`config.mk`:
```
export PLATFORM = ihp-sg13g2
export DESIGN_NAME = serial_add_ctrl
export DESIGN_NICKNAME = d
export VERILOG_FILES = /design/src/rtl/serial_add_pkg.sv /design/src/rtl/FullAdder_1bit.sv /design/src/rtl/serial_add_ctrl.sv
export SDC_FILE = /design/constraint.sdc
export NUM_CORES = 1
export LEC_CHECK = 0
export BUFFER_PORTS_ARGS = -buffer_cell sg13g2_buf_2
export CORE_UTILIZATION = 40
export CTS_CLUSTER_SIZE = 8
export DETAILED_ROUTE_END_ITERATION = 8
export PLACE_DENSITY = 0.7
export SLEW_MARGIN = 40
export SYNTH_ARGS = -nofsm -noshare
export SYNTH_HDL_FRONTEND = slang
export SYNTH_SLANG_ARGS = --single-unit
```
`constraint.sdc`:
```
create_clock -name clk -period 1.23 [get_ports clk]
set_input_delay 0.123 -clock clk [delete_from_list [all_inputs] [get_ports clk]]
set_output_delay 0.123 -clock clk [all_outputs]
set_load 0.01 [all_outputs]
```
`src/rtl/serial_add_pkg.sv`:
```
// Shared types and defaults for the bit-serial add/subtract engine.
//   state_t          : controller state encoding (IDLE, RUN, DONE), 2 bits
//   SA_DEFAULT_WIDTH : default operand/result width
package serial_add_pkg;

    localparam int unsigned SA_DEFAULT_WIDTH = 32;

    typedef enum logic [1:0] {
        ST_IDLE = 2'd0,
        ST_RUN  = 2'd1,
        ST_DONE = 2'd2
    } state_t;

endpackage : serial_add_pkg

```
`src/rtl/FullAdder_1bit.sv`:
```
// One-bit full adder cell, the only arithmetic in the serial engine.
//   i_a, i_b, i_cin : addend bits and carry in
//   o_sum           : sum bit
//   o_cout          : carry out
module FullAdder_1bit (
    input  logic i_a,
    input  logic i_b,
    input  logic i_cin,
    output logic o_sum,
    output logic o_cout
);

    logic w_p;

    assign w_p    = i_a ^ i_b;
    assign o_sum  = w_p ^ i_cin;
    assign o_cout = (i_a & i_b) | (i_cin & w_p);

endmodule : FullAdder_1bit

```
`src/rtl/serial_add_ctrl.sv`:
```
// Bit-serial add/subtract engine: a single full-adder cell is stepped LSB
// first over WIDTH cycles, with valid/ready handshakes on operands and result.
//   clk, rst_n           : clock, asynchronous active-low reset
//   in_valid / in_ready  : operand handshake (a, b, sub sampled on accept)
//   a, b, sub            : operands; sub=1 computes a - b
//   out_valid/out_ready  : result handshake
//   sum, cout, overflow  : result, MSB carry (no-borrow for sub), signed overflow
//   busy                 : operation in flight or result pending
module serial_add_ctrl
    import serial_add_pkg::*;
#(
    parameter int unsigned WIDTH = SA_DEFAULT_WIDTH
) (
    input  logic             clk,
    input  logic             rst_n,
    input  logic             in_valid,
    output logic             in_ready,
    input  logic [WIDTH-1:0] a,
    input  logic [WIDTH-1:0] b,
    input  logic             sub,
    output logic             out_valid,
    input  logic             out_ready,
    output logic [WIDTH-1:0] sum,
    output logic             cout,
    output logic             overflow,
    output logic             busy
);

    localparam int unsigned CW = (WIDTH > 1) ? $clog2(WIDTH) : 1;

    state_t           r_state;
    state_t           w_next_state;
    logic [WIDTH-1:0] r_op_a;
    logic [WIDTH-1:0] r_op_b;
    logic [WIDTH-1:0] r_res;
    logic             r_carry;
    logic [CW-1:0]    r_bit_cnt;
    logic             w_fa_sum;
    logic             w_fa_cout;
    logic             w_accept;
    logic             w_last;

    assign w_accept = (r_state == ST_IDLE) && in_valid;
    assign w_last   = (r_state == ST_RUN) && (r_bit_cnt == CW'(WIDTH - 1));

    // Single arithmetic cell, fed from the operand LSBs and the carry flop.
    FullAdder_1bit u_fa (
        .i_a    (r_op_a[0]),
        .i_b    (r_op_b[0]),
        .i_cin  (r_carry),
        .o_sum  (w_fa_sum),
        .o_cout (w_fa_cout)
    );

    // State register.
    always_ff @(posedge clk or negedge rst_n) begin
        if (!rst_n) begin
            r_state <= ST_IDLE;
        end else begin
            r_state <= w_next_state;
        end
    end

    // Next-state logic.
    always_comb begin
        w_next_state = r_state;
        case (r_state)
            ST_IDLE: if (in_valid)  w_next_state = ST_RUN;
            ST_RUN:  if (w_last)    w_next_state = ST_DONE;
            ST_DONE: if (out_ready) w_next_state = ST_IDLE;
            default:                w_next_state = ST_IDLE;
        endcase
    end

    // Handshake/status outputs registered from the next state.
    always_ff @(posedge clk or negedge rst_n) begin
        if (!rst_n) begin
            in_ready  <= 1'b1;
            out_valid <= 1'b0;
            busy      <= 1'b0;
        end else begin
            in_ready  <= (w_next_state == ST_IDLE);
            out_valid <= (w_next_state == ST_DONE);
            busy      <= (w_next_state != ST_IDLE);
        end
    end

    // Operand/result shift registers, carry flop and bit counter.
    always_ff @(posedge clk or negedge rst_n) begin
        if (!rst_n) begin
            r_op_a    <= '0;
            r_op_b    <= '0;
            r_res     <= '0;
            r_carry   <= 1'b0;
            r_bit_cnt <= '0;
            sum       <= '0;
            cout      <= 1'b0;
            overflow  <= 1'b0;
        end else if (w_accept) begin
            // Subtract is a + ~b + 1: invert b and seed the carry with sub.
            r_op_a    <= a;
            r_op_b    <= b ^ {WIDTH{sub}};
            r_carry   <= sub;
            r_bit_cnt <= '0;
        end else if (r_state == ST_RUN) begin
            r_op_a    <= r_op_a >> 1;
            r_op_b    <= r_op_b >> 1;
            r_res     <= {w_fa_sum, r_res[WIDTH-1:1]};
            r_carry   <= w_fa_cout;
            r_bit_cnt <= CW'(r_bit_cnt + 1'b1);
            // On the MSB step r_carry is the carry into the MSB.
            if (w_last) begin
                sum      <= {w_fa_sum, r_res[WIDTH-1:1]};
                cout     <= w_fa_cout;
                overflow <= r_carry ^ w_fa_cout;
            end
        end
    end

endmodule : serial_add_ctrl

```
`ihp-sg13g2_excerpts/config.mk`:
```
# Excerpt of ihp-sg13g2/config.mk
# The design's config.mk overrides what is set with ?=.
export DONT_USE_CELLS += \
sg13g2_lgcp_1 \
sg13g2_sighold \
sg13g2_slgcp_1 \
sg13g2_dfrbp_2
export MIN_ROUTING_LAYER    ?= Metal2
export MAX_ROUTING_LAYER    ?= Metal5
```
`ihp-sg13g2_excerpts/tech.lef`:
```
# Excerpt of ihp-sg13g2/lef/sg13g2_tech.lef
LAYER Metal1
  TYPE ROUTING ;
  DIRECTION HORIZONTAL ;
  PITCH 0.42 ;
  WIDTH 0.16 ;
END Metal1
LAYER Metal2
  TYPE ROUTING ;
  DIRECTION VERTICAL ;
  PITCH 0.48 ;
  WIDTH 0.20 ;
END Metal2
LAYER Metal3
  TYPE ROUTING ;
  DIRECTION HORIZONTAL ;
  PITCH 0.42 ;
  WIDTH 0.20 ;
END Metal3
LAYER Metal4
  TYPE ROUTING ;
  DIRECTION VERTICAL ;
  PITCH 0.48 ;
  WIDTH 0.20 ;
END Metal4
LAYER Metal5
  TYPE ROUTING ;
  DIRECTION HORIZONTAL ;
  PITCH 0.42 ;
  WIDTH 0.20 ;
END Metal5
# Excerpt of ihp-sg13g2/lef/sg13g2_stdcell.lef
SITE CoreSite
  CLASS CORE ;
  SIZE 0.48 BY 3.78 ;
END CoreSite
```
`ihp-sg13g2_excerpts/setRC.tcl`:
```
# Excerpt of ihp-sg13g2/setRC.tcl
# kohm/um and pF/um, for estimates until the routed wires are extracted.
set_layer_rc -layer Metal2 -resistance 2.53519E-03 -capacitance 1.69121E-04
set_layer_rc -layer Metal3 -resistance 1.54329E-03 -capacitance 1.82832E-04
set_layer_rc -layer Metal4 -resistance 6.31424E-04 -capacitance 1.66454E-04
set_layer_rc -layer Metal5 -resistance 6.84051E-04 -capacitance 8.57431E-05
set_wire_rc -signal -resistance 2.07259E-03 -capacitance 1.73072E-04
set_wire_rc -clock -resistance 2.48603E-03 -capacitance 1.44812E-04
```
`ihp-sg13g2_excerpts/cells.lib`:
```
/* Excerpt of the cell library that the flow read, with its values unchanged. It holds, for a
   selection of cell families, the type with the most total area after synthesis of run 1. It also
   covers part of the worst setup path after synthesis of run 1. Delay tables are given for some
   arcs of that path. Of an arc's conditions, only those that set its delay on the path are kept.
   Everything else is left out. */
/* ihp-sg13g2/lib/sg13g2_stdcell_typ_1p20V_25C.lib */
library (sg13g2_stdcell_typ_1p20V_25C) {
  delay_model : table_lookup;
  capacitive_load_unit (1,pf);
  leakage_power_unit : "1pW";
  time_unit : "1ns";
  voltage_unit : "1V";
  input_threshold_pct_fall : 50;
  input_threshold_pct_rise : 50;
  nom_temperature : 25;
  nom_voltage : 1.2;
  output_threshold_pct_fall : 50;
  output_threshold_pct_rise : 50;
  slew_lower_threshold_pct_fall : 20;
  slew_lower_threshold_pct_rise : 20;
  slew_upper_threshold_pct_fall : 80;
  slew_upper_threshold_pct_rise : 80;
  operating_conditions (sg13g2_stdcell_typ_1p20V_25C) {
    process : 1;
    temperature : 25;
    voltage : 1.2;
  }
  lu_table_template (TIMING_DELAY_7x7ds1) {
    variable_1 : input_net_transition;
    variable_2 : total_output_net_capacitance;
  }
  cell (sg13g2_a22oi_1) {
    area : 10.8486;
    cell_leakage_power : 138.865;
    pin (Y) {
      direction : "output";
      function : "!((A1*A2)+(B1*B2))";
    }
    pin (A1) {
      direction : "input";
      capacitance : 0.00310361;
      rise_capacitance : 0.00308057;
      fall_capacitance : 0.00312665;
    }
    pin (A2) {
      direction : "input";
      capacitance : 0.00309569;
      rise_capacitance : 0.00314706;
      fall_capacitance : 0.00304433;
    }
    pin (B1) {
      direction : "input";
      capacitance : 0.00303787;
      rise_capacitance : 0.00317505;
      fall_capacitance : 0.0029007;
    }
    pin (B2) {
      direction : "input";
      capacitance : 0.00301539;
      rise_capacitance : 0.00307879;
      fall_capacitance : 0.002952;
    }
  }
  cell (sg13g2_dfrbpq_1) {
    area : 48.9888;
    cell_leakage_power : 510.516;
    pin (Q) {
      direction : "output";
      function : "IQ";
    }
    pin (CLK) {
      direction : "input";
      capacitance : 0.00276968;
      rise_capacitance : 0.00296935;
      fall_capacitance : 0.00253673;
    }
    pin (D) {
      direction : "input";
      capacitance : 0.00141962;
      rise_capacitance : 0.00140953;
      fall_capacitance : 0.00142972;
    }
    pin (RESET_B) {
      direction : "input";
      capacitance : 0.00508666;
      rise_capacitance : 0.00509659;
      fall_capacitance : 0.00507838;
    }
    ff (IQ,IQN) {
      clear : "RESET_B'";
      clocked_on : "CLK";
      next_state : "D";
    }
  }
  cell (sg13g2_mux2_1) {
    area : 18.144;
    cell_leakage_power : 246.339;
    pin (X) {
      direction : "output";
      function : "(!S*A0)+(S*A1)";
      timing () {
        related_pin : "S";
        timing_sense : negative_unate;
        timing_type : combinational;
        when : "(A0 * !A1)";
        cell_fall (TIMING_DELAY_7x7ds1) {
          index_1 ("0.0186, 0.0966, 0.174, 0.3294, 0.6408, 1.263, 2.5074");
          index_2 ("0.001, 0.0234, 0.039, 0.0648, 0.108, 0.18, 0.3");
          values ( \
            "0.138607, 0.204684, 0.240811, 0.299048, 0.395457, 0.555442, 0.821987", \
            "0.171992, 0.237997, 0.274246, 0.332492, 0.428918, 0.58914, 0.855724", \
            "0.193266, 0.259153, 0.295551, 0.353757, 0.450214, 0.610351, 0.876965", \
            "0.223782, 0.289763, 0.326061, 0.384371, 0.480781, 0.640974, 0.90745", \
            "0.268417, 0.334422, 0.370815, 0.429111, 0.525507, 0.685743, 0.952196", \
            "0.330238, 0.396961, 0.433315, 0.491585, 0.588106, 0.748273, 1.01484", \
            "0.412935, 0.481315, 0.517845, 0.576458, 0.672935, 0.833431, 1.0999" \
          );
        }
      }
    }
    pin (A0) {
      direction : "input";
      capacitance : 0.00278055;
      rise_capacitance : 0.00282301;
      fall_capacitance : 0.00273808;
    }
    pin (A1) {
      direction : "input";
      capacitance : 0.00288461;
      rise_capacitance : 0.0029269;
      fall_capacitance : 0.00284232;
    }
    pin (S) {
      direction : "input";
      capacitance : 0.00505031;
      rise_capacitance : 0.00509659;
      fall_capacitance : 0.00500403;
    }
  }
  cell (sg13g2_nand3_1) {
    area : 9.072;
    pin (Y) {
      direction : "output";
      function : "!(A*B*C)";
      timing () {
        related_pin : "B";
        timing_sense : negative_unate;
        timing_type : combinational;
        cell_fall (TIMING_DELAY_7x7ds1) {
          index_1 ("0.0186, 0.0966, 0.174, 0.3294, 0.6408, 1.263, 2.5074");
          index_2 ("0.001, 0.0234, 0.039, 0.0648, 0.108, 0.18, 0.3");
          values ( \
            "0.0533148, 0.188643, 0.281644, 0.435409, 0.692412, 1.12095, 1.83511", \
            "0.0793009, 0.223065, 0.316535, 0.470481, 0.727995, 1.15692, 1.87092", \
            "0.0964369, 0.254611, 0.349713, 0.504202, 0.761771, 1.19054, 1.9057", \
            "0.119542, 0.308527, 0.411013, 0.569884, 0.82877, 1.25777, 1.97299", \
            "0.151558, 0.395689, 0.514605, 0.689952, 0.960926, 1.39386, 2.10871", \
            "0.19783, 0.52577, 0.675432, 0.886294, 1.19177, 1.65365, 2.38264", \
            "0.268195, 0.709684, 0.911292, 1.18024, 1.55747, 2.09096, 2.88425" \
          );
        }
      }
    }
    pin (A) {
      direction : "input";
      capacitance : 0.00287977;
      rise_capacitance : 0.00291574;
      fall_capacitance : 0.0028438;
    }
    pin (B) {
      direction : "input";
      capacitance : 0.00300949;
      rise_capacitance : 0.00311491;
      fall_capacitance : 0.00290407;
    }
    pin (C) {
      direction : "input";
      capacitance : 0.00297917;
      rise_capacitance : 0.00310025;
      fall_capacitance : 0.00285809;
    }
  }
  cell (sg13g2_o21ai_1) {
    area : 9.072;
    cell_leakage_power : 126.64;
    pin (Y) {
      direction : "output";
      function : "!((A1+A2)*B1)";
    }
    pin (A1) {
      direction : "input";
      capacitance : 0.00337155;
      rise_capacitance : 0.00346418;
      fall_capacitance : 0.00327892;
    }
    pin (A2) {
      direction : "input";
      capacitance : 0.0033406;
      rise_capacitance : 0.00352754;
      fall_capacitance : 0.00315366;
    }
    pin (B1) {
      direction : "input";
      capacitance : 0.00320963;
      rise_capacitance : 0.00329962;
      fall_capacitance : 0.00311964;
    }
  }
}
```
## Word-level counts from Yosys, hierarchy flattened

Cells that the tools add are included.

| cells by class | value |
|---|---|
| reductions and logical operators | 8 |
| equality and inequality tests | 4 |
| add/subtract/negate cells | 1 |
| bitwise logic cells | 8 |
| mux-type cells | 12 |

Operators by type and width:

| cell | count |
|---|---|
| $mux 32 | 4 |
| $xor 32x32->32 | 1 |
| $mux 5 | 2 |
| $mux 2 | 3 |
| $pmux 2 s3 | 1 |
| $add 5x1->5 const B | 1 |
| $eq 5x5->1 const B | 1 |
| $eq 2x2->1 const B | 2 |
| $logic_not 2->1 | 2 |
| $reduce_bool 2->1 | 2 |
| $reduce_and 3->1 | 1 |
| $xor 1x1->1 | 3 |
| $and 1x1->1 | 2 |
| $eq 2x1->1 const B | 1 |
| $logic_and 1x1->1 | 2 |
| $mux 1 | 2 |
| $reduce_and 2->1 | 1 |
| $not 1->1 | 1 |
| $or 1x1->1 | 1 |

| storage, ports and cells | value |
|---|---|
| word-level logic and storage cells | 45 |
| register bits after elaboration | 141 |
| bits of input ports | 69 |
| output and inout port bits | 37 |

## Longest topological paths before layout

Gate-level depths: netlist of run 1.

| logic depth | value |
|---|---|
| depth after elaboration | 5 |
| depth in mapped cells | 7 |
| mapped depth without buffers | 3 |

## By module

A second synthesis of run 1 with hierarchy kept.

| second synthesis, totals | value |
|---|---|
| cells, all modules | 560 |
| area, all modules | 11,673.8 µm² |

By module, submodules not included:

| module | times used | area each (µm²) | cells an instance | sequential area each (µm²) |
|---|---|---|---|---|
| serial_add_ctrl | 1 | 11,621.2 | 555 | 6,809.4 |
| FullAdder_1bit | 1 | 52.6 | 5 | 0.0 |

## Least setup slack after synthesis of run 1

No wires, ideal clock.

| timing path | value |
|---|---|
| path type | reg2reg |
| from | reg r_bit_cnt[0] |
| to | reg sum[31] |
| period minus slack after synthesis | 0.996 ns |
| path buffers | 3 |
| required time | 1.108 ns |
| cell stages (with the launch flop) | 7 |
| library setup time | 0.122 ns |
| setup slack | 0.234 ns |
| arrival | 0.874 ns |
| cells stage by stage | dfrbpq_1 > buf_8 > nand3_1 > nor3_2 > buf_8 > buf_16 > mux2_1 |

| between the ends | value |
|---|---|
| longest elaborated chain between the ends | 3 |

RTL lines:

| element | RTL line | RTL |
|---|---|---|
| from (decl) | serial_add_ctrl.sv:37 | `logic [CW-1:0] r_bit_cnt;` |
| from (signal assigned) | serial_add_ctrl.sv:110 | `r_bit_cnt <= CW'(r_bit_cnt + 1'b1);` |
| $eq 5x5->1 | serial_add_ctrl.sv:44 | `assign w_last = (r_state == ST_RUN) && (r_bit_cnt == CW'(WIDTH - 1));` |
| $logic_and 1x1->1 | serial_add_ctrl.sv:44 |  |
| $reduce_and 3->1 (no line) | - |  |
| to (signal assigned) | serial_add_ctrl.sv:113 | `sum <= {w_fa_sum, r_res[WIDTH-1:1]};` |
| to (decl) | serial_add_ctrl.sv:23 | `output logic [WIDTH-1:0] sum,` |

Every way passes these cells.
A chain may end at the register's enable or synchronous reset.

## The excerpt's cells in the synthesized netlist of run 1

Cells by type:

| cell | count | area of all instances (µm²) |
|---|---|---|
| dfrbpq_1 | 139 | 6,809.4 |
| a22oi_1 | 126 | 1,366.9 |
| mux2_1 | 61 | 1,106.8 |
| o21ai_1 | 75 | 680.4 |
| nand3_1 | 6 | 54.4 |
| types not in the excerpt (20) | 126 | 1,493.3 |
| total | 533 | 11,511.2 |

## Cell delays on the worst setup path before layout of run 1

No wires, ideal clock.

| launch | value |
|---|---|
| path type | reg2reg |
| launch clock arrival | 0.0000 ns |

Arc by arc:

| cell | arc | edge in and out | slew at the input (ns) | load capacitance (pF) | arc delay (ns) |
|---|---|---|---|---|---|
| dfrbpq_1 | CLK -> Q | rise -> rise | 0.0000 | 0.0087 | 0.1698 |
| buf_8 | A -> X | rise -> rise | 0.0467 | 0.0220 | 0.0778 |
| nand3_1 | B -> Y | rise -> fall | 0.0258 | 0.0142 | 0.1359 |
| nor3_2 | A -> Y | fall -> rise | 0.1431 | 0.0087 | 0.1394 |
| buf_8 | A -> X | rise -> rise | 0.0976 | 0.0774 | 0.1244 |
| buf_16 | A -> X | rise -> rise | 0.0539 | 0.0510 | 0.0830 |
| mux2_1 | S -> X | rise -> fall | 0.0281 | 0.0014 | 0.1440 |

| end of the path | value |
|---|---|
| arrival | 0.8742 ns |
| required time | 1.1081 ns |
| setup slack | 0.2339 ns |

==> metrics, run 1 <==
status=finished, violations left; violated checks=max-fanout violations; DR vias=5011; top-area cell type share of the netlist area=59.2%; element type at the critical path start=flop; Seq/Total Area, Yosys=59.2%; critical path capture point type=flop; vias in the first global route=5198; leakage power=0.943 uW; Tmin final=1.14 ns; R2R setup slack=0.09 ns; pins over their fanout limit=1; GPL Wtd Cong=0.525; nets=854; first-pass GRT wire length=35600 um; DR pass1 iterations=4; Die ar.=0.0419 mm2; Clock Tree Root=buf_8; die extent in y=205 um; number of distinct library cells after synthesis=25; worst slack, placed=-0.0909 ns; Rows=44; total gr overflow=0; Seq cells post-synth=139; Multi-input gate area=0.00408 mm2; IR drop worst, VDD=15.1 mV; pins over their slew limit=0; CTS H-Tree Depth=5; Avg Inst Size Synth=21.6 um2; drt via density=6.31; worst path required time=1.48 ns; Synth area leader=dfrbpq_1; largest net degree at the start of global routing=17; crit share post-route=92.5%; most common cell after layout, fill and taps aside=dfrbpq_1; # Max-Cap Violations=0; Starting Density=41.0%; Antenna Violating Nets Remaining=0; total track usage=7.32%; Highest Clock Rate=879 MHz; CTS Buf Count=49; Core Region=0.0281 mm2; Worst-Margin Slew=0.313 ns; PortBufs=105; clock-pin slew on the worst setup and hold paths=0.03 ns; antenna diode count=0; top area cells in the synthesized netlist=dfrbpq_1 (59%), a22oi_1 (12%), mux2_1 (9.6%), o21ai_1 (5.9%), xor2_1 (4.0%); final-report setup violation count=0; tap cells=0; Die W=205 um; WL/cell=28.8 um; post-detail-place hpwl=16300 um; yosys warns=1; CTS Sinks=139; Critical Path Fanout Max=8; total power=18000 uW; Fill cells=1459; DRC Markers=0; clk buf depth=3; Layout Skew=0.0208 ns; num ports=106; Layout Utilization=54.0%; Clk Latency, worst-skew pair=0.38 ns; Post-Syn Nets=602; most frequent cells in the layout=dfrbpq_1 (138), buf_2 (132), a22oi_1 (126), o21ai_1 (75), buf_1 (64); Routed WL=22900 um; Syn Inst Count=533; Rel. slew slack=87.5%; Register Area=0.00681 mm2; Worst Hold Class=primary input to flop; Cell Pwr Density=1190 mW/mm2; Initial DRC Count=347; dpl cells=684; P&R area growth vs syn=31.7%; TritonCTS clock tree=built; final non-filler cell total=794; initial antenna violation count=0; Critical Path AT=1.39 ns; final hold vios=0; setup ws final=0.0926 ns; Syn Std Cell Area=0.0115 mm2; RSZ-0062 raised after global routing=false; WS Path Type=flop to flop; share of cells above drive strength 1=25.4%
## per-stage QoR
| stage | hold WS [ns] | TNS, ns | cell area (um2) |
|---|---|---|---|
| floorplan | 0.220 | 0 | 11500 |
| CTS | 0.00631 | 0 | 14900 |
| global route | 0.00142 | 0 | 15200 |
| global placement | 0.295 | 0 | 12800 |
| finish | 0.0255 | 0 | 15200 |
| detailed placement | 0.306 | -0.586 | 12800 |
## final timing paths
check	start	end	cells after the start
setup reg to reg	out_valid	sum[0]	6
hold reg to reg	cout	cout	1
setup / recovery	out_valid	sum[0]	6
max in group asynchronous	rst_n	r_op_a[0]	3
hold / removal	b[6]	r_op_b[6]	4
min in group asynchronous	rst_n	r_res[11]	2
## critical path: stages (launching register included)
cell and delay (ns):
dfrbpq_1 0.22, nand2b_2 0.15, nor3_2 0.13, buf_8 0.12, buf_8 0.08, buf_4 0.12
mux2_2 0.19
## flip-flops by register name (all words and copies together), names as in the netlist
signal	flops
in_ready	1
busy	1
sum	32
r_bit_cnt	5
overflow	1
r_carry	1
r_op_a	32
r_op_b	32
r_res	31
cout	1
r_state	1
out_valid	1
## cell type report
type                       count  share of cell area, %
sequential                   139                   44.9
multi-input combinational    334                   26.9
timing repair buffer         254                   17.7
clock buffer                  49                   9.91
clock inverter                11                  0.395
inverter                       7                  0.251
## logic make-up after synthesis
kind of cell	share of synthesized area (%)
buffers and inverters	5.50
AO/OA/AOI/OAI	17.8
XOR/XNOR	4.29
AND/OR/NAND/NOR	2.62
flip-flops	59.2
multiplexers	10.7
## where the power goes
group	switching [uW]	internal [uW]	total (uW)
Combinational	1390	1660	3040
Sequential	848	8580	9430
Clock	1630	3880	5510
## timing repair
action,in CTS,in global routing
setup buffers,0,3
hold buffers,32,15
resized for setup,1,11
endpoints found under the hold margin,34,15
pin swaps,0,2
endpoints found under the setup margin,8,43
## layer usage
| layer | vias up | global-route usage, % | wire length, um |
|---|---|---|---|
| Metal5 | - | 0 | 6 |
| Metal4 | 2 | 0 | 404 |
| Metal3 | 90 | 11.5 | 9980 |
| Metal2 | 2286 | 18.6 | 12500 |
| Metal1 | 2633 | - | - |
## Yosys cell counts
cell      instances
a22oi_1         126
and3_1            1
buf_1            22
buf_16            3
buf_2            23
buf_4             3
buf_8             2
dfrbpq_1        139
inv_1             7
mux2_1           61
mux2_2            6
nand2_1           6
nand2b_1          3
nand3_1           6
nand3b_1          2
nand4_1           1
nor2_1            2
nor2b_1           3
nor3_1            3
nor3_2            1
o21ai_1          75
or2_1             3
or3_2             1
xnor2_1           2
xor2_1           32
Note: power is estimated with default switching activity, not from simulation.
==> inputs of run 2 (changes only) <==
--- a/config.mk
+++ b/config.mk
@@ -5,7 +5,7 @@
 export SDC_FILE = /design/constraint.sdc
 export NUM_CORES = 1
 export LEC_CHECK = 0
-export BUFFER_PORTS_ARGS = -buffer_cell sg13g2_buf_2
+export BUFFER_PORTS_ARGS = -buffer_cell sg13g2_buf_4
 export CORE_UTILIZATION = 40
 export CTS_CLUSTER_SIZE = 8
 export DETAILED_ROUTE_END_ITERATION = 8
==> run 2 against run 1 <==
The run still ends with max-fanout violations unresolved. Critical path depth fell by 1. Die area stayed put. Total power is 1.2% higher. Clock skew decreased by 0.0090 ns. Global-route usage about the same. Sequential power about the same. Via count increased by 1.4%. Cell count decreased by 1.3%.
==> metrics, run 2 (synthesis results as in run 1) <==
status=finished, violations left (unchanged); violated checks=max-fanout violations (unchanged); final hold vios=0 (unchanged); setup ws final=0.0548 ns (was 0.0926 ns); GPL Wtd Cong=0.520 (was 0.525); share of cells above drive strength 1=24.4% (was 25.4%); CP cell instances=nand3_1, nor3_2, buf_2, buf_2, mux2_1 (was nand2b_2, nor3_2, buf_8, buf_8, buf_4, mux2_2); WL/cell=28.7 um (was 28.8 um); DRC Markers=0 (unchanged); P&R area growth vs syn=34.2% (was 31.7%); num ports=106 (unchanged); post-detail-place hpwl=16300 um (about the same); total track usage=7.31% (was 7.32%); first-pass GRT wire length=35900 um (was 35600 um); Tmin final=1.18 ns (was 1.14 ns); Highest Clock Rate=851 MHz (was 879 MHz); # Max-Cap Violations=0 (unchanged); tap cells=0 (unchanged); CTS Sinks=139 (unchanged); biggest regs=r_op_a: 32 flops, r_op_b: 32 flops, sum: 32 flops (unchanged); Die ar.=0.0419 mm2 (unchanged); DR pass1 iterations=4 (unchanged); critical path capture point type=flop (unchanged); CTS Buf Count=49 (unchanged); nets=844 (was 854); drt via density=6.48 (was 6.31); Clk Latency, worst-skew pair=0.37 ns (was 0.38 ns); antenna diode count=0 (unchanged); Core Region=0.0281 mm2 (unchanged); pins over their slew limit=0 (unchanged); Most common cell on crit path=buf_2 (was buf_8); setup TNS=0 ns (unchanged); Rows=44 (unchanged); WS Path Type=flop to flop (unchanged); leakage power=0.932 uW (was 0.943 uW); DR vias=5080 (was 5011); Routed WL=22500 um (was 22900 um); initial antenna violation count=0 (unchanged); Die W=205 um (unchanged); RSZ-0062 raised after global routing=false (unchanged); worst slack, placed=0.0527 ns (was -0.0909 ns); Worst Hold Class=primary input to flop (unchanged); IR drop worst, VDD=16.9 mV (was 15.1 mV); largest net degree at the start of global routing=17 (unchanged); clock-pin slew on the worst setup and hold paths=0.03 ns (about the same); die extent in y=205 um (unchanged); most frequent cells in the layout=dfrbpq_1 (139), a22oi_1 (126), buf_4 (108), buf_1 (78), o21ai_1 (75) (was dfrbpq_1 (138), buf_2 (132), a22oi_1 (126), o21ai_1 (75), buf_1 (64)); post-CTS setup buffer count=0 (unchanged); total gr overflow=0 (unchanged); Starting Density=41.0% (unchanged); Layout Skew=0.0118 ns (was 0.0208 ns); worst path required time=1.48 ns (about the same); Clock Tree Root=buf_8 (unchanged); crit share post-route=95.5% (was 92.5%); TritonCTS clock tree=built (unchanged); vias in the first global route=5379 (was 5198); clk buf depth=3 (unchanged); Cell Pwr Density=1180 mW/mm2 (was 1190 mW/mm2); PortBufs=105 (unchanged); CTS H-Tree Depth=5 (unchanged); Fill cells=1446 (was 1459); pins over their fanout limit=1 (unchanged); Worst-Margin Slew=0.238 ns (was 0.313 ns); Critical Path Fanout Max=8 (unchanged); Worst path max stage delay=0.24 ns (was 0.22 ns); Antenna Violating Nets Remaining=0 (unchanged); final-report setup violation count=0 (unchanged); Rel. slew slack=90.5% (was 87.5%); most common cell after layout, fill and taps aside=dfrbpq_1 (unchanged); Slowest cell on crit path=dfrbpq_1 (unchanged); Initial DRC Count=286 (was 347); Critical Path AT=1.43 ns (was 1.39 ns); element type at the critical path start=flop (unchanged)
run 2: cell count changes in the layout (fill, tap and decap cells not counted), sizes merged:
cell         before  now
buf             256  259
dlygate4sd3      47   34
run 2: where the power goes:
part	internal (uW)	total, uW	switching (uW)
combinational	1870	3250	1380
clock	3880	5530	1650
sequential	8570	9420	843
total	14300	18200	3870
run 2: cell type report:
type	count	area, um2	share of cell area [%]
Sequential cell	139	6810	44.0
Multi-Input combinational cell	334	4080	26.4
Timing Repair Buffer	244	2960	19.2
Clock buffer	49	1500	9.73
Clock inverter	11	59.9	0.387
Inverter	7	38.1	0.246
run 2: path summary, 6_finish.rpt:
kind,from,to,slack (ns),cells past startpoint
hold / removal,b[7],r_op_b[7],0.02,4
hold reg to reg,sum[5],sum[5],0.32,1
setup reg to reg,r_bit_cnt[1],sum[7],0.05,5
max in group asynchronous,rst_n,sum[11],0.56,5
min in group asynchronous,rst_n,r_bit_cnt[0],0.12,2
setup / recovery,r_bit_cnt[1],sum[7],0.05,5
run 2: per-stage QoR:
step / hold WS [ns] / area (um2) / instances / total power, uW / utilization [%]
2_1_floorplan: 0.220 / 11500 / 533 / 11200 / -
3_3_place_gp: 0.303 / 13300 / 688 / 12500 / 47.4
3_5_place_dp: 0.312 / 13300 / 690 / 12600 / 47.4
4_1_cts: 0.0131 / 15400 / 784 / 18300 / 55.0
5_1_grt: 0.0107 / 15500 / 784 / 19000 / 55.0
6_report: 0.0247 / 15500 / 784 / 18200 / 55.0
run 2: metal layers:
metal / routed length (um) / global-route usage [%]
Metal3: 10200 / 11.6
Metal4: 607 / 0.234
Metal2: 11600 / 18.1
Metal5: 10 / 0
run 2: timing repair:
action	4_1_cts	5_1_grt
hold buffers	34	0
endpoints found under the setup margin	0	26
hold endpoints to repair	34	0
gates resized for setup	0	4
run 2: critical path, delay by kind of cell, from the launching register on:
kind | cells | cell delay, ns
mux | 1 | 0.18
flops | 1 | 0.24
buf+inv | 2 | 0.32
simple gates | 2 | 0.32
==> inputs of run 3 (changes only) <==
--- a/config.mk
+++ b/config.mk
@@ -10,6 +10,7 @@
 export CTS_CLUSTER_SIZE = 8
 export DETAILED_ROUTE_END_ITERATION = 8
 export PLACE_DENSITY = 0.7
+export RECOVER_POWER = 50
 export SLEW_MARGIN = 40
 export SYNTH_ARGS = -nofsm -noshare
 export SYNTH_HDL_FRONTEND = slang
==> run 3 against run 2 <==
The flow still finishes with violations (max-fanout violations). Cell area shrank 0.62%. Sequential share of layout area grew 0.28 points. Highest routed layer unchanged. Clock power is essentially flat. Combinational power shrank 3%. Utilization shrank 0.34 points. Total power shrank 0.63%. Clock-buffer cell count is the same. Sequential cell count is the same. Non-clock buffer count is the same. Critical path type unchanged. Cell count is the same.
==> metrics, run 3 (synthesis results as in run 1) <==
TritonCTS clock tree=built (unchanged); nets=844 (unchanged); setup TNS=0 ns (unchanged); worst reg2reg path endpoint=sum[7] (unchanged); largest net degree at the start of global routing=17 (unchanged); IR drop worst, VDD=16.9 mV (about the same); Layout Skew=0.0115 ns (was 0.0118 ns); worst r2r path cells=5 (unchanged); total power=18100 uW (was 18200 uW); R2R setup slack=0.06 ns (was 0.05 ns); status=finished, violations left (unchanged); final-report setup violation count=0 (unchanged); Clock Tree Root=buf_8 (unchanged); CP cell instances=nand3_1, nor3_2, buf_2, buf_2, mux2_1 (unchanged); Rel. slew slack=90.5% (about the same); die extent in y=205 um (unchanged); P&R area growth vs syn=33.4% (was 34.2%); WS Path Type=flop to flop (unchanged); DR vias=5084 (was 5080); # Max-Cap Violations=0 (unchanged); Die ar.=0.0419 mm2 (unchanged); CTS Buf Count=49 (unchanged); Tmin final=1.17 ns (was 1.18 ns); Worst Hold Path EP=r_op_b[7] (unchanged); Critical Path AT=1.42 ns (was 1.43 ns); initial antenna violation count=0 (unchanged); crit share post-route=95.1% (was 95.5%); Fill cells=1455 (was 1446); WHS=0.0256 ns (was 0.0247 ns); CTS H-Tree Depth=5 (unchanged); Initial DRC Count=329 (was 286); WL/cell=28.6 um (was 28.7 um); Starting Density=41.0% (unchanged); leakage power=0.933 uW (was 0.932 uW); Slowest cell on crit path=dfrbpq_1 (unchanged); clk buf depth=3 (unchanged); Die W=205 um (unchanged); Critical path buffers and inverters=2 (unchanged); antenna diode count=0 (unchanged); Worst path max stage delay=0.23 ns (was 0.24 ns); delay-heaviest family, CP=simple AND/OR/NAND/NOR gates (unchanged); Highest Clock Rate=855 MHz (was 851 MHz); GPL Wtd Cong=0.520 (unchanged); total gr overflow=0 (unchanged); Most common cell on crit path=buf_2 (unchanged); Hold Crit Start=b[7] (unchanged); pins over their fanout limit=1 (unchanged); total track usage=7.31% (unchanged); most frequent cells in the layout=dfrbpq_1 (139), a22oi_1 (126), buf_1 (95), buf_4 (92), o21ai_1 (75) (was dfrbpq_1 (139), a22oi_1 (126), buf_4 (108), buf_1 (78), o21ai_1 (75)); Hold Path Depth=4 (unchanged); Critical Path Fanout Max=8 (unchanged); violated checks=max-fanout violations (unchanged); Cell Pwr Density=1180 mW/mm2 (about the same); num ports=106 (unchanged); RSZ-0062 raised after global routing=false (unchanged); final hold vios=0 (unchanged); Antenna Violating Nets Remaining=0 (unchanged); critical path capture point type=flop (unchanged); Routed WL=22400 um (was 22500 um); final non-filler cell area=0.0154 mm2 (was 0.0155 mm2); worst path required time=1.48 ns (about the same); drt via density=6.48 (about the same); first-pass GRT wire length=35900 um (unchanged); CTS Sinks=139 (unchanged); tap cells=0 (unchanged); Core Region=0.0281 mm2 (unchanged); Layout Utilization=54.7% (was 55.0%); clock-pin slew on the worst setup and hold paths=0.03 ns (about the same); share of cells above drive strength 1=21.7% (was 24.4%); Rows=44 (unchanged); worst r2r src=r_bit_cnt[1] (unchanged); pins over their slew limit=0 (unchanged); Clk Latency, worst-skew pair=0.37 ns (about the same); element type at the critical path start=flop (unchanged); DR pass1 iterations=4 (unchanged); most common cell after layout, fill and taps aside=dfrbpq_1 (unchanged); PortBufs=105 (unchanged); Worst-Margin Slew=0.238 ns (about the same); vias in the first global route=5379 (unchanged); post-detail-place hpwl=16300 um (unchanged); post-CTS setup buffer count=0 (unchanged); DRC Markers=0 (unchanged); biggest regs=r_op_a: 32 flops, r_op_b: 32 flops, sum: 32 flops (unchanged); Worst Hold Class=primary input to flop (unchanged); crit path from=r_bit_cnt[1] (unchanged); Placed Area=0.0133 mm2 (unchanged)
run 3: cell types whose count changed in the layout (fill, tap and decap cells not counted):
cell / before / now
buf_1: 78 / 95
buf_2: 20 / 15
buf_4: 108 / 92
dlygate4sd2_1: 0 / 4
run 3: worst max-delay path by stage:
stage	endpoint	slack (ns)	cells after the start
floorplan	sum[31]	0.23	6
detailed placement	sum[12]	0.05	5
CTS	sum[12]	0.06	5
global placement	sum[15]	0.11	5
global route	sum[11]	0.006	5
finish	sum[7]	0.06	5
run 3: repair_timing:
action | 4_1_cts | 5_1_grt
endpoints found under the hold margin | 34 | 0
resized for setup | 0 | 4
setup endpoints to repair | 0 | 26
hold buffers | 34 | 0
run 3: worst reg2reg max path, stage by stage, from the launching register on:
cell and delay [ns]:
dfrbpq_1 0.23, nand3_1 0.15, nor3_2 0.17, buf_2 0.16, buf_2 0.16, mux2_1 0.18
run 3: where the power goes:
group | total [uW] | switching (uW) | internal [uW]
Clock | 5520 | 1640 | 3880
Sequential | 9410 | 834 | 8570
Combinational | 3150 | 1370 | 1780
Total | 18100 | 3850 | 14200
run 3: area by class of cell:
| type | count | area [um2] | area share, % |
|---|---|---|---|
| clock buffers | 49 | 1500 | 9.79 |
| clock inverters | 11 | 59.9 | 0.390 |
| inverters | 7 | 38.1 | 0.248 |
| multi-input cells | 334 | 4080 | 26.6 |
| flip-flops and latches | 139 | 6810 | 44.3 |
| repair buffers | 244 | 2870 | 18.7 |
run 3: layer usage:
| layer | wire length [um] | up-vias | track usage (%) |
|---|---|---|---|
| Metal2 | 11600 | 2352 | 18.1 |
| Metal1 | - | 2603 | - |
| Metal5 | 8 | - | 0 |
| Metal4 | 616 | 4 | 0.234 |
| Metal3 | 10200 | 125 | 11.6 |
run 3: per-stage QoR:
stage,setup WS (ns),instances
floorplan,0.234,533
global placement,0.110,688
detailed placement,0.0527,690
CTS,0.0608,784
global route,0.00550,784
finish,0.0600,784
